`config.mk`:
```
export PLATFORM = asap7
export DESIGN_NAME = seq_restoring_divider
export DESIGN_NICKNAME = d
export VERILOG_FILES = /design/src/rtl/seq_restoring_divider.sv
export SDC_FILE = /design/constraint.sdc
export NUM_CORES = 1
export LEC_CHECK = 0
export ABC_AREA = 0
export BUFFER_PORTS_ARGS = -buffer_cell BUFx2_ASAP7_75t_R
export CAP_MARGIN = 10
export CORE_MARGIN = 1.5
export CORE_UTILIZATION = 57
export CORNER = TC
export DETAILED_ROUTE_END_ITERATION = 6
export PLACE_DENSITY = 0.8
export SLEW_MARGIN = 20
export SYNTH_ARGS = -nofsm -noshare
export SYNTH_HDL_FRONTEND = slang
export SYNTH_SLANG_ARGS = --single-unit
```
`constraint.sdc`:
```
# times in ps, capacitances in fF
create_clock -name clk -period 345 [get_ports clk]
set_input_delay 34.5 -clock clk [delete_from_list [all_inputs] [get_ports clk]]
set_output_delay 34.5 -clock clk [all_outputs]
set_load 0.5 [all_outputs]
```
`src/rtl/seq_restoring_divider.sv`:
```
// Sequential unsigned restoring divider: one WIDTH-bit trial subtraction per clock,
// WIDTH iterations per operation, with results and a one-cycle done strobe.
module seq_restoring_divider #(
    parameter int unsigned WIDTH = 4
) (
    input  logic             clk,
    input  logic             rst_n,
    input  logic             start,
    input  logic [WIDTH-1:0] dividend,
    input  logic [WIDTH-1:0] divisor,
    output logic             busy,
    output logic             done,
    output logic [WIDTH-1:0] quotient,
    output logic [WIDTH-1:0] remainder,
    output logic             div_by_zero
);

    localparam int unsigned CW = (WIDTH > 2) ? $clog2(WIDTH) : 1;

    typedef enum logic [1:0] {
        IDLE = 2'd0,
        RUN  = 2'd1,
        DONE = 2'd2
    } state_t;

    state_t           state_q;
    logic [WIDTH-1:0] q_q, d_q, r_q;
    logic [CW-1:0]    count_q;
    logic             busy_q, done_q, dbz_q;
    logic [WIDTH-1:0] quot_q, rem_q;

    logic [WIDTH:0]   t_w, s_w;
    logic [WIDTH-1:0] q_d, r_d;

    // One shift-subtract step; a borrow out of the top bit means restore.
    always_comb begin
        t_w = {r_q, q_q[WIDTH-1]};
        s_w = t_w - {1'b0, d_q};
        q_d = {q_q[WIDTH-2:0], ~s_w[WIDTH]};
        r_d = s_w[WIDTH] ? t_w[WIDTH-1:0] : s_w[WIDTH-1:0];
    end

    // NOTE: every register in this block uses <= so all of them update from the
    // same pre-edge values; a blocking = would let later lines see new values.
    always_ff @(posedge clk or negedge rst_n) begin
        if (!rst_n) begin
            state_q <= IDLE;
            q_q     <= '0;
            d_q     <= '0;
            r_q     <= '0;
            count_q <= '0;
            busy_q  <= 1'b0;
            done_q  <= 1'b0;
            dbz_q   <= 1'b0;
            quot_q  <= '0;
            rem_q   <= '0;
        end else begin
            case (state_q)
                IDLE: begin
                    if (start) begin
                        if (divisor != '0) begin
                            q_q     <= dividend;
                            d_q     <= divisor;
                            r_q     <= '0;
                            count_q <= '0;
                            busy_q  <= 1'b1;
                            state_q <= RUN;
                        end else begin
                            quot_q  <= '1;
                            rem_q   <= dividend;
                            dbz_q   <= 1'b1;
                            done_q  <= 1'b1;
                            state_q <= DONE;
                        end
                    end
                end
                RUN: begin
                    q_q     <= q_d;
                    r_q     <= r_d;
                    count_q <= count_q + CW'(1);
                    if (count_q == CW'(WIDTH - 1)) begin
                        quot_q  <= q_d;
                        rem_q   <= r_d;
                        dbz_q   <= 1'b0;
                        busy_q  <= 1'b0;
                        done_q  <= 1'b1;
                        state_q <= DONE;
                    end
                end
                DONE: begin
                    done_q  <= 1'b0;
                    state_q <= IDLE;
                end
                default: begin
                    busy_q  <= 1'b0;
                    done_q  <= 1'b0;
                    state_q <= IDLE;
                end
            endcase
        end
    end

    assign busy        = busy_q;
    assign done        = done_q;
    assign quotient    = quot_q;
    assign remainder   = rem_q;
    assign div_by_zero = dbz_q;

endmodule

```
==> results.ini, run 1 <==
[run_status]
status = complete, no violations

[yosys]
synth-simple-area-share_pct = 18.1
synth_comb_area_leader = compound AO/OA/AOI/OAI gates
synth_area_sq_um = 22.0
avgSynthCellArea_sq_um = 0.148
synth-compound-area-share_pct = 22.6
synth.distinct_cells = 38
yosys_warnings = 1
ys_seq_area_share_pct = 46.4
ys_ff_latch = 27
synth_xor_area_share_pct = 1.46
synth_adder_area_share_pct = 2.45
synth-main-ff-cell = DFFASRHQNx1
synthArstFlopShare_pct = 100
synthCells = 149

[clock_tree]
clock_path_buffers = 2
cts_setup_buffers = 0
post_cts_resized = 0
clock_latency_ps = 52
cts_buffers = 3
ctsRootBufferMaster = BUFx2
clk_pin_slew_worst_paths_ps = 47
cts_tree = done
clock-sinks = 27
cts_hold_buf = 5
h-tree-depth = 1

[setup_path]
critPathLaunchType = flop
crit_path_cell_trace = INVx1 > AND2x2 > FAx1 > AO21x1 > AO221x1 > NAND2x1 > AND3x1 > OA31x2
worstPathArrival_ps = 349
worst-path-buf-inv = 1
cp_slowest_stage_delay_ps = 70
path_class = flop to flop
cp_slowest_cell = DFFASRHQNx1
cp.required_ps = 383
worstSetupEndpointType = flop
critPathMaxFanout = 5
path_delay_family = compound AO/OA/AOI/OAI gates

[pwr]
p_per_area_nw_per_um2 = 20500
cellLeakagePower_nw = 15.7
ir_drop_mv = 6.97
finalPower_uw = 535

[global_route]
grt_max_degree = 28
grt_overflow = 0
first_global_vias = 1481
grtUsageTotal_pct = 5.84
grt_pass1_wl_um = 658

[cells_and_area]
syn_to_final_growth_pct = 18.3
fin_nets = 216
drive_gt1_share_pct = 31.2
fin_area_sq_um = 26.1
diodes = 0

[timing]
tns_ps = 0
min_period_ps = 311
max_freq_mhz = 3210
slew_headroom_pct = 63.4
rsz0062_at_grt = no
setup_viol = 0
final-max-slew-violation-count = 0
tightest_slew_ps = 117
skew_ps = 5.20
hold_viol_final = 0
fin_hold_ws_ps = 6.84
fin_crit_sh_pct = 90.2

[route]
wl_m3_um = 207
drt_iter0_drc = 54
num_vias = 1478
wl_per_cell_um = 1.59
wl_m4_um = 28
ant_nets = 0
viasPerCell = 6.01
drt-total-wl_um = 391
dr.pass1.iters = 3
drc = 0
wl_m2_um = 138

[floorplan]
initial_core_util_pct = 60.3
rows = 22
fp.dieW_um = 9.22
die_area_sq_um = 85.0
die_height_um = 9.22
io_pins = 22
core_area_sq_um = 36.6

[place]
io_buffers = 21
dp_hpwl_um = 305
gp_congestion = 0.483
placed_cell_area_sq_um = 25.4

[min_path]
hp-class = input pin to asynchronous set/reset pin

[flow_run]
cap_violations = 0

state kept, by name, indices dropped and copies added, names as in the netlist, 2 cells and up:
name	flops
state_q	2
q_q	4
quotient	4
remainder	4
r_q	4
d_q	4
count_q	2
cell type report:
| cell class | instances | area (sq um) |
|---|---|---|
| sequential | 27 | 10.2 |
| clock inverter | 1 | 0.0875 |
| multi-input combinational | 91 | 9.84 |
| fill | 196 | 10.5 |
| tie | 27 | 1.18 |
| clock buffer | 3 | 0.219 |
| inverter | 24 | 1.06 |
| timing repair buffer | 29 | 2.16 |
| tap | 44 | 1.28 |
cell usage after synthesis (3+ instances only):
| master | number | area share, % |
|---|---|---|
| DFFASRHQNx1 | 27 | 46 |
| INVx1 | 23 | 4.6 |
| AO21x1 | 14 | 5.6 |
| NAND2x1 | 10 | 4.0 |
| AND2x2 | 8 | 3.2 |
| AND3x1 | 8 | 3.2 |
| NOR2x1 | 7 | 2.8 |
| OA21x2 | 6 | 2.8 |
| AOI21x1 | 4 | 2.1 |
| OA211x2 | 4 | 2.1 |
| OR3x1 | 4 | 1.6 |
| AOI22x1 | 3 | 2.0 |
layout by cell type (no fill, tap or decap), types with 2 or more instances in the layout:
cell	instances
OR3x1	4
BUFx3	3
AND3x1	8
NOR2x1	7
OAI22x1	2
AND2x2	8
TIEHIx1	27
DFFASRHQNx1	27
AO21x1	14
INVx1	23
NAND2x1	10
FAx1	2
OA21x2	6
OAI21x1	2
OA31x2	2
BUFx2	29
AO221x1	2
AOI21x1	4
OA211x2	4
AOI22x1	3
layer usage:
metal	part of all wire, %	vias to the layer above	track usage [%]
M5	4.3	0	2.20
M2	35	811	12.3
M6	0	0	0
M3	53	77	12.5
M4	7.2	16	1.28
M7	0	-	0
M1	-	574	-
worst register-to-register path, stage by stage, from the launching register on:
cell and delay [ps]:
DFFASRHQNx1 70, INVx1 16, AND2x2 24, FAx1 31, AO21x1 31, AO221x1 35, NAND2x1 26, AND3x1 33
OA31x2 31
path summary, 6_finish.rpt:
kind | startpoint | to | slack, ps | depth (start not counted)
hold reg to reg | div_by_zero | div_by_zero | 59 | 1
hold / removal | rst_n | div_by_zero | 7 | 2
max in group asynchronous | rst_n | d_q[1] | 308 | 2
min in group clk | divisor[0] | d_q[0] | 13 | 3
setup / recovery | d_q[0] | remainder[2] | 34 | 8
setup reg to reg | d_q[0] | remainder[2] | 34 | 8
through the flow:
step           utilization, %  setup WS, ps  instances
2_1_floorplan               -          33.4        175
4_1_cts                  71.3          33.9        246
3_3_place_gp             69.5          45.5        237
6_report                 71.3          33.9        246
5_1_grt                  71.3          22.7        246
3_5_place_dp             69.5          39.6        237
where the power goes:
group          leakage (nW)  internal, mW  switching (mW)
Sequential             4.79         0.157          0.0409
Combinational          10.6         0.153           0.146
Clock                 0.307        0.0106          0.0285
cells by family (layout without fill, tap and decap cells):
family / count (synthesis) / after routing
fa+ha+maj: 3 / 3
other cells: 1 / 27
compound gates: 42 / 42
xor+xnor: 2 / 2
simple gates: 44 / 44
flops: 27 / 27
buf+inv: 30 / 57
Power figures use the tool's default switching activity.
==> inputs of run 2 (changes only) <==
--- a/config.mk
+++ b/config.mk
@@ -9,10 +9,10 @@
 export BUFFER_PORTS_ARGS = -buffer_cell BUFx2_ASAP7_75t_R
 export CAP_MARGIN = 10
 export CORE_MARGIN = 1.5
-export CORE_UTILIZATION = 57
+export CORE_UTILIZATION = 52
 export CORNER = TC
 export DETAILED_ROUTE_END_ITERATION = 6
-export PLACE_DENSITY = 0.8
+export PLACE_DENSITY = 0.77
 export SLEW_MARGIN = 20
 export SYNTH_ARGS = -nofsm -noshare
 export SYNTH_HDL_FRONTEND = slang
==> constraint.sdc (replaced) <==
# times in ps, capacitances in fF
create_clock -name clk -period 270 [get_ports clk]
set_input_delay 27 -clock clk [delete_from_list [all_inputs] [get_ports clk]]
set_output_delay 27 -clock clk [all_outputs]
set_load 0.5 [all_outputs]
==> results.ini, run 2 (synthesized netlist as in run 1, its figures left out) <==
[run_status]
status = complete, but fails checks
violations = negative setup slack

[place]
placed_cell_area_sq_um = 26.2  ; +3.0%
gp_congestion = 0.483  ; about the same
io_buffers = 21  ; unchanged
dp_cells = 247  ; +4.2%
dpl_worst_slack_ps = -36.0  ; -75.5 ps
dp_hpwl_um = 303  ; -0.85%

[route]
viasPerCell = 6.03  ; +0.38%
drt_iter0_drc = 81  ; +50%
wl_m2_um = 143  ; +3.6%
ant_nets = 0  ; unchanged
wl_per_cell_um = 1.56  ; -1.9%
wl_m4_um = 24  ; -14%
dr.pass1.iters = 4  ; +1
drt-total-wl_um = 399  ; +2.0%
wl_m3_um = 207  ; unchanged
drc = 0  ; unchanged
num_vias = 1544  ; +4.5%

[setup_path]
critPathMaxFanout = 5  ; unchanged
path_class = flop to flop
worstSetupEndpointType = flop
reg2regPathDepth = 8  ; unchanged
cp.required_ps = 307  ; -76 ps
worstPathArrival_ps = 347  ; -2 ps
critPathLaunchType = flop
r2r_slack_ps = -40  ; -74 ps

[cells_and_area]
layout.cells.non_filler = 256  ; +4.1%
final_common_cell = BUFx2
syn_to_final_growth_pct = 21.7
drive_gt1_share_pct = 34.3  ; +3.1 points
final_cell_mix = BUFx2, DFFASRHQNx1, TIEHIx1, INVx1, AO21x1
diodes = 0  ; unchanged
fin_nets = 224  ; +3.7%
fin_area_sq_um = 26.8  ; +2.9%
postLayoutCoreUtil_pct = 66.7  ; -4.6 points

[clock_tree]
clock_path_buffers = 2  ; unchanged
ctsRootBufferMaster = BUFx2
clk_pin_slew_worst_paths_ps = 44  ; -3 ps
clock_latency_ps = 52  ; about the same
cts_tree = done
cts_buffers = 3  ; unchanged
h-tree-depth = 1  ; unchanged
clock-sinks = 27  ; unchanged
cts_setup_buffers = 0  ; unchanged

[timing]
setup_ws_ps = -39.9  ; -73.8 ps
tns_ps = -318  ; -318 ps
hold_viol_final = 0  ; unchanged
fin_crit_sh_pct = 115  ; +25 points
skew_ps = 6.05  ; +0.854 ps
tightest_slew_ps = 115  ; -2.17 ps
min_period_ps = 310  ; -1.22 ps
setup_viol = 10  ; +10
fin_hold_ws_ps = 1.13  ; -5.71 ps
rsz0062_at_grt = yes
max_freq_mhz = 3230  ; +0.39%
slew_headroom_pct = 64.1  ; +0.68 points
final-max-slew-violation-count = 0  ; unchanged

[flow_run]
cap_violations = 0  ; unchanged

[floorplan]
core_area_sq_um = 40.2  ; +10%
fp.dieW_um = 9.51  ; +3.2%
die_area_sq_um = 90.5  ; +6.5%
initial_core_util_pct = 54.8  ; -5.5 points
die_height_um = 9.51  ; +3.2%
io_pins = 22  ; unchanged
rows = 23  ; +4.5%

[global_route]
grt_pass1_wl_um = 660  ; +0.30%
grt_max_degree = 28  ; unchanged
first_global_vias = 1512  ; +2.1%
grtUsageTotal_pct = 5.66  ; -0.17 points
grt_overflow = 0  ; unchanged

[min_path]
hp-class = input pin to asynchronous set/reset pin

[pwr]
finalPower_uw = 710  ; +33%
p_per_area_nw_per_um2 = 26500  ; +29%
cellLeakagePower_nw = 16.7  ; +6.3%
ir_drop_mv = 8.02  ; +15%

run 2: cell count changes in the layout (fill, tap and decap cells not counted), sizes merged:
cell  previous run  this run
INV             25        24
BUF             32        41
run 2: path summary, 6_finish.rpt:
check / from / endpoint
setup / recovery: d_q[0] / remainder[1]
hold / removal: rst_n / quotient[1]
setup reg to reg: d_q[0] / remainder[1]
hold reg to reg: div_by_zero / div_by_zero
max in group asynchronous: rst_n / d_q[1]
min in group clk: divisor[3] / d_q[3]
run 2: area by class of cell:
type / instances / area [sq um]
fill: 234 / 13.4
multi-input combinational: 91 / 9.86
timing repair buffer: 37 / 2.86
sequential: 27 / 10.2
inverter: 24 / 1.06
clock buffer: 4 / 0.292
tie: 27 / 1.18
tap: 46 / 1.34
run 2: per-layer routing:
metal	up-vias	share of wire (%)	track usage, %
M6	0	0	0
M7	-	0	0
M3	72	52	11.9
M1	590	-	-
M2	861	36	11.9
M4	21	6.0	1.28
M5	0	5.8	2.60
run 2: critical path, cell delays in order (launching register included):
cell and delay [ps]:
DFFASRHQNx1 69, INVx1 15, AND2x2 23, FAx1 32
AO21x1 31, AO221x1 35, NAND2x1 26, AND3x1 33
OA31x2 30
run 2: what timing repair did:
item / 4_1_cts / 5_1_grt
hold endpoints to repair: 31 / 0
pin swaps: 2 / 1
setup endpoints to repair: 10 / 11
resized for setup: 0 / 1
gates cloned: 0 / 0
hold buffers: 5 / 0
run 2: power by group:
group / switching, mW / internal, mW / total, mW / leakage, nW
Combinational: 0.199 / 0.217 / 0.416 / 11.6
Clock: 0.0336 / 0.0152 / 0.0488 / 0.273
Sequential: 0.0441 / 0.200 / 0.244 / 4.79
==> inputs of run 3 (changes only) <==
--- a/config.mk
+++ b/config.mk
@@ -8,7 +8,7 @@
 export ABC_AREA = 0
 export BUFFER_PORTS_ARGS = -buffer_cell BUFx2_ASAP7_75t_R
 export CAP_MARGIN = 10
-export CORE_MARGIN = 1.5
+export CORE_MARGIN = 1
 export CORE_UTILIZATION = 52
 export CORNER = TC
 export DETAILED_ROUTE_END_ITERATION = 6
==> results.ini, run 3 (synthesized netlist as in run 1, its figures left out) <==
[setup_path]
timing.rr.end = remainder[1]
reg2regPathDepth = 8  ; unchanged
critPathMaxFanout = 5  ; unchanged
critPathLaunchType = flop
path_delay_family = compound AO/OA/AOI/OAI gates
cp.required_ps = 306  ; about the same
worstReg2RegStart = d_q[0]
cp_slowest_stage_delay_ps = 68  ; about the same
cp_slowest_cell = DFFASRHQNx1
worstPathArrival_ps = 345  ; -2 ps
worstSetupEndpointType = flop
worst-path-buf-inv = 1  ; unchanged
r2r_slack_ps = -38  ; +2 ps
crit_path_cell_trace = INVx1 > AND2x2 > FAx1 > AO21x1 > AO221x1 > NAND2x1 > AND3x1 > OA31x2
path_class = flop to flop

[route]
wl_per_cell_um = 1.49  ; -4.4%
ant_nets = 0  ; unchanged
viasPerCell = 5.92  ; -1.8%
drt_iter0_drc = 66  ; -19%
drt-total-wl_um = 383  ; -4.0%
num_vias = 1522  ; -1.4%
drc = 0  ; unchanged
dr.pass1.iters = 3  ; -1

[place]
io_buffers = 21  ; unchanged
dp_hpwl_um = 292  ; -3.5%
dp_cells = 247  ; unchanged
gp_congestion = 0.493  ; +2.0%
placed_cell_area_sq_um = 26.2  ; unchanged

[global_route]
grt_overflow = 0  ; unchanged
grt_max_degree = 28  ; unchanged
grtUsageTotal_pct = 7.08  ; +1.4 points
first_global_vias = 1474  ; -2.5%
grt_pass1_wl_um = 632  ; -4.2%

[clock_tree]
clock_latency_ps = 51  ; about the same
clock_path_buffers = 2  ; unchanged
clk_pin_slew_worst_paths_ps = 43  ; about the same
h-tree-depth = 1  ; unchanged
cts_buffers = 3  ; unchanged
clock-sinks = 27  ; unchanged
ctsRootBufferMaster = BUFx2
cts_tree = done

[timing]
setup_ws_ps = -38.3  ; +1.54 ps
slew_headroom_pct = 64.8  ; +0.74 points
setup_viol = 10  ; unchanged
final-max-slew-violation-count = 0  ; unchanged
skew_ps = 5.11  ; -0.934 ps
fin_crit_sh_pct = 114  ; -0.57 points
hold_viol_final = 0  ; unchanged
min_period_ps = 308  ; -1.54 ps
max_freq_mhz = 3240  ; +0.50%
rsz0062_at_grt = yes
tightest_slew_ps = 113  ; -2.37 ps

[cells_and_area]
drive_gt1_share_pct = 34.6  ; +0.31 points
syn_to_final_growth_pct = 22.1
final_common_cell = BUFx2
layout.cells.non_filler = 257  ; +0.39%
diodes = 0  ; unchanged
postLayoutCoreUtil_pct = 66.9  ; +0.22 points
fin_area_sq_um = 26.9  ; +0.33%
final_cell_mix = BUFx2, DFFASRHQNx1, TIEHIx1, INVx1, AO21x1
fin_nets = 225  ; +0.45%

[floorplan]
rows = 23  ; unchanged
die_height_um = 8.51  ; -11%
initial_core_util_pct = 54.8  ; unchanged
core_area_sq_um = 40.2  ; unchanged
fp.dieW_um = 8.51  ; -11%
io_pins = 22  ; unchanged
die_area_sq_um = 72.4  ; -20%

[pwr]
p_comb_share_pct = 58.7  ; about the same
p_seq_share_pct = 34.4  ; about the same
clockPowerShare_pct = 6.8  ; about the same
internal-power_uw = 435  ; +0.54%
finalPower_uw = 711  ; +0.25%
swShare_pct = 38.8  ; -0.18 points
ir_drop_mv = 8.38  ; +4.5%
p_per_area_nw_per_um2 = 26400  ; about the same
cellLeakagePower_nw = 16.8  ; +0.66%
switchingPower_uw = 276  ; -0.21%

[run_status]
status = complete, but fails checks
violations = negative setup slack

[min_path]
hp-class = input pin to asynchronous set/reset pin

[flow_run]
cap_violations = 0  ; unchanged

[run 3: layout make-up]
| class | instances | area (sq um) |
|---|---|---|
| fill | 218 | 13.3 |
| sequential | 27 | 10.2 |
| multi-input combinational | 91 | 9.86 |
| timing repair buffer | 38 | 2.95 |
| tap | 46 | 1.34 |
| tie | 27 | 1.18 |
| inverter | 24 | 1.06 |
| clock buffer | 4 | 0.292 |
[run 3: stage by stage]
step / TNS, ps / worst slack, ps / hold slack (ps)
after floorplan: -293 / -41.2 / 5.84
after global placement: -215 / -28.7 / 49.9
after detailed placement: -259 / -35.6 / 50.5
after CTS: -306 / -39.0 / 2.63
after global routing: -426 / -51.8 / 3.52
final: -296 / -38.3 / 1.74
[run 3: worst reg2reg max path, stage delays in order, from the launching register on]
cell and delay [ps]:
DFFASRHQNx1 68, INVx1 15, AND2x2 23, FAx1 31, AO21x1 31, AO221x1 35, NAND2x1 26, AND3x1 34
OA31x2 30
[run 3: power by group through the flow]
stage / clock network [mW] / logic, mW / registers (mW)
4_1_cts: 0.0502 / 0.419 / 0.245
2_1_floorplan: 0 / 0.333 / 0.252
3_5_place_dp: 0 / 0.413 / 0.250
6_report: 0.0487 / 0.418 / 0.245
3_3_place_gp: 0 / 0.406 / 0.248
5_1_grt: 0.0521 / 0.440 / 0.248
[run 3: worst max path at each step]
| stage | end | start | cells past startpoint | slack [ps] |
|---|---|---|---|---|
| after CTS | remainder[1] | d_q[0] | 8 | -39 |
| after global placement | remainder[3] | d_q[0] | 8 | -29 |
| after detailed placement | remainder[3] | d_q[0] | 8 | -36 |
| final | remainder[1] | d_q[0] | 8 | -38 |
| after global routing | remainder[1] | d_q[0] | 8 | -52 |
| after floorplan | remainder[3] | d_q[0] | 8 | -41 |
[run 3: per-layer routing]
layer  GRT usage (%)  vias up  wire, um
M7                 0        -         0
M2              15.1      823       129
M6                 0        0         0
M1                 -      592         -
M3              14.6       85       196
M5              3.38        0        23
M4              1.61       22        33
[run 3: what timing repair did]
item,in CTS,in global routing
setup buffers,1,0
setup endpoints to repair,10,11
cloned,0,0
gates resized for setup,0,1
hold endpoints to repair,31,0
hold buffers,5,0
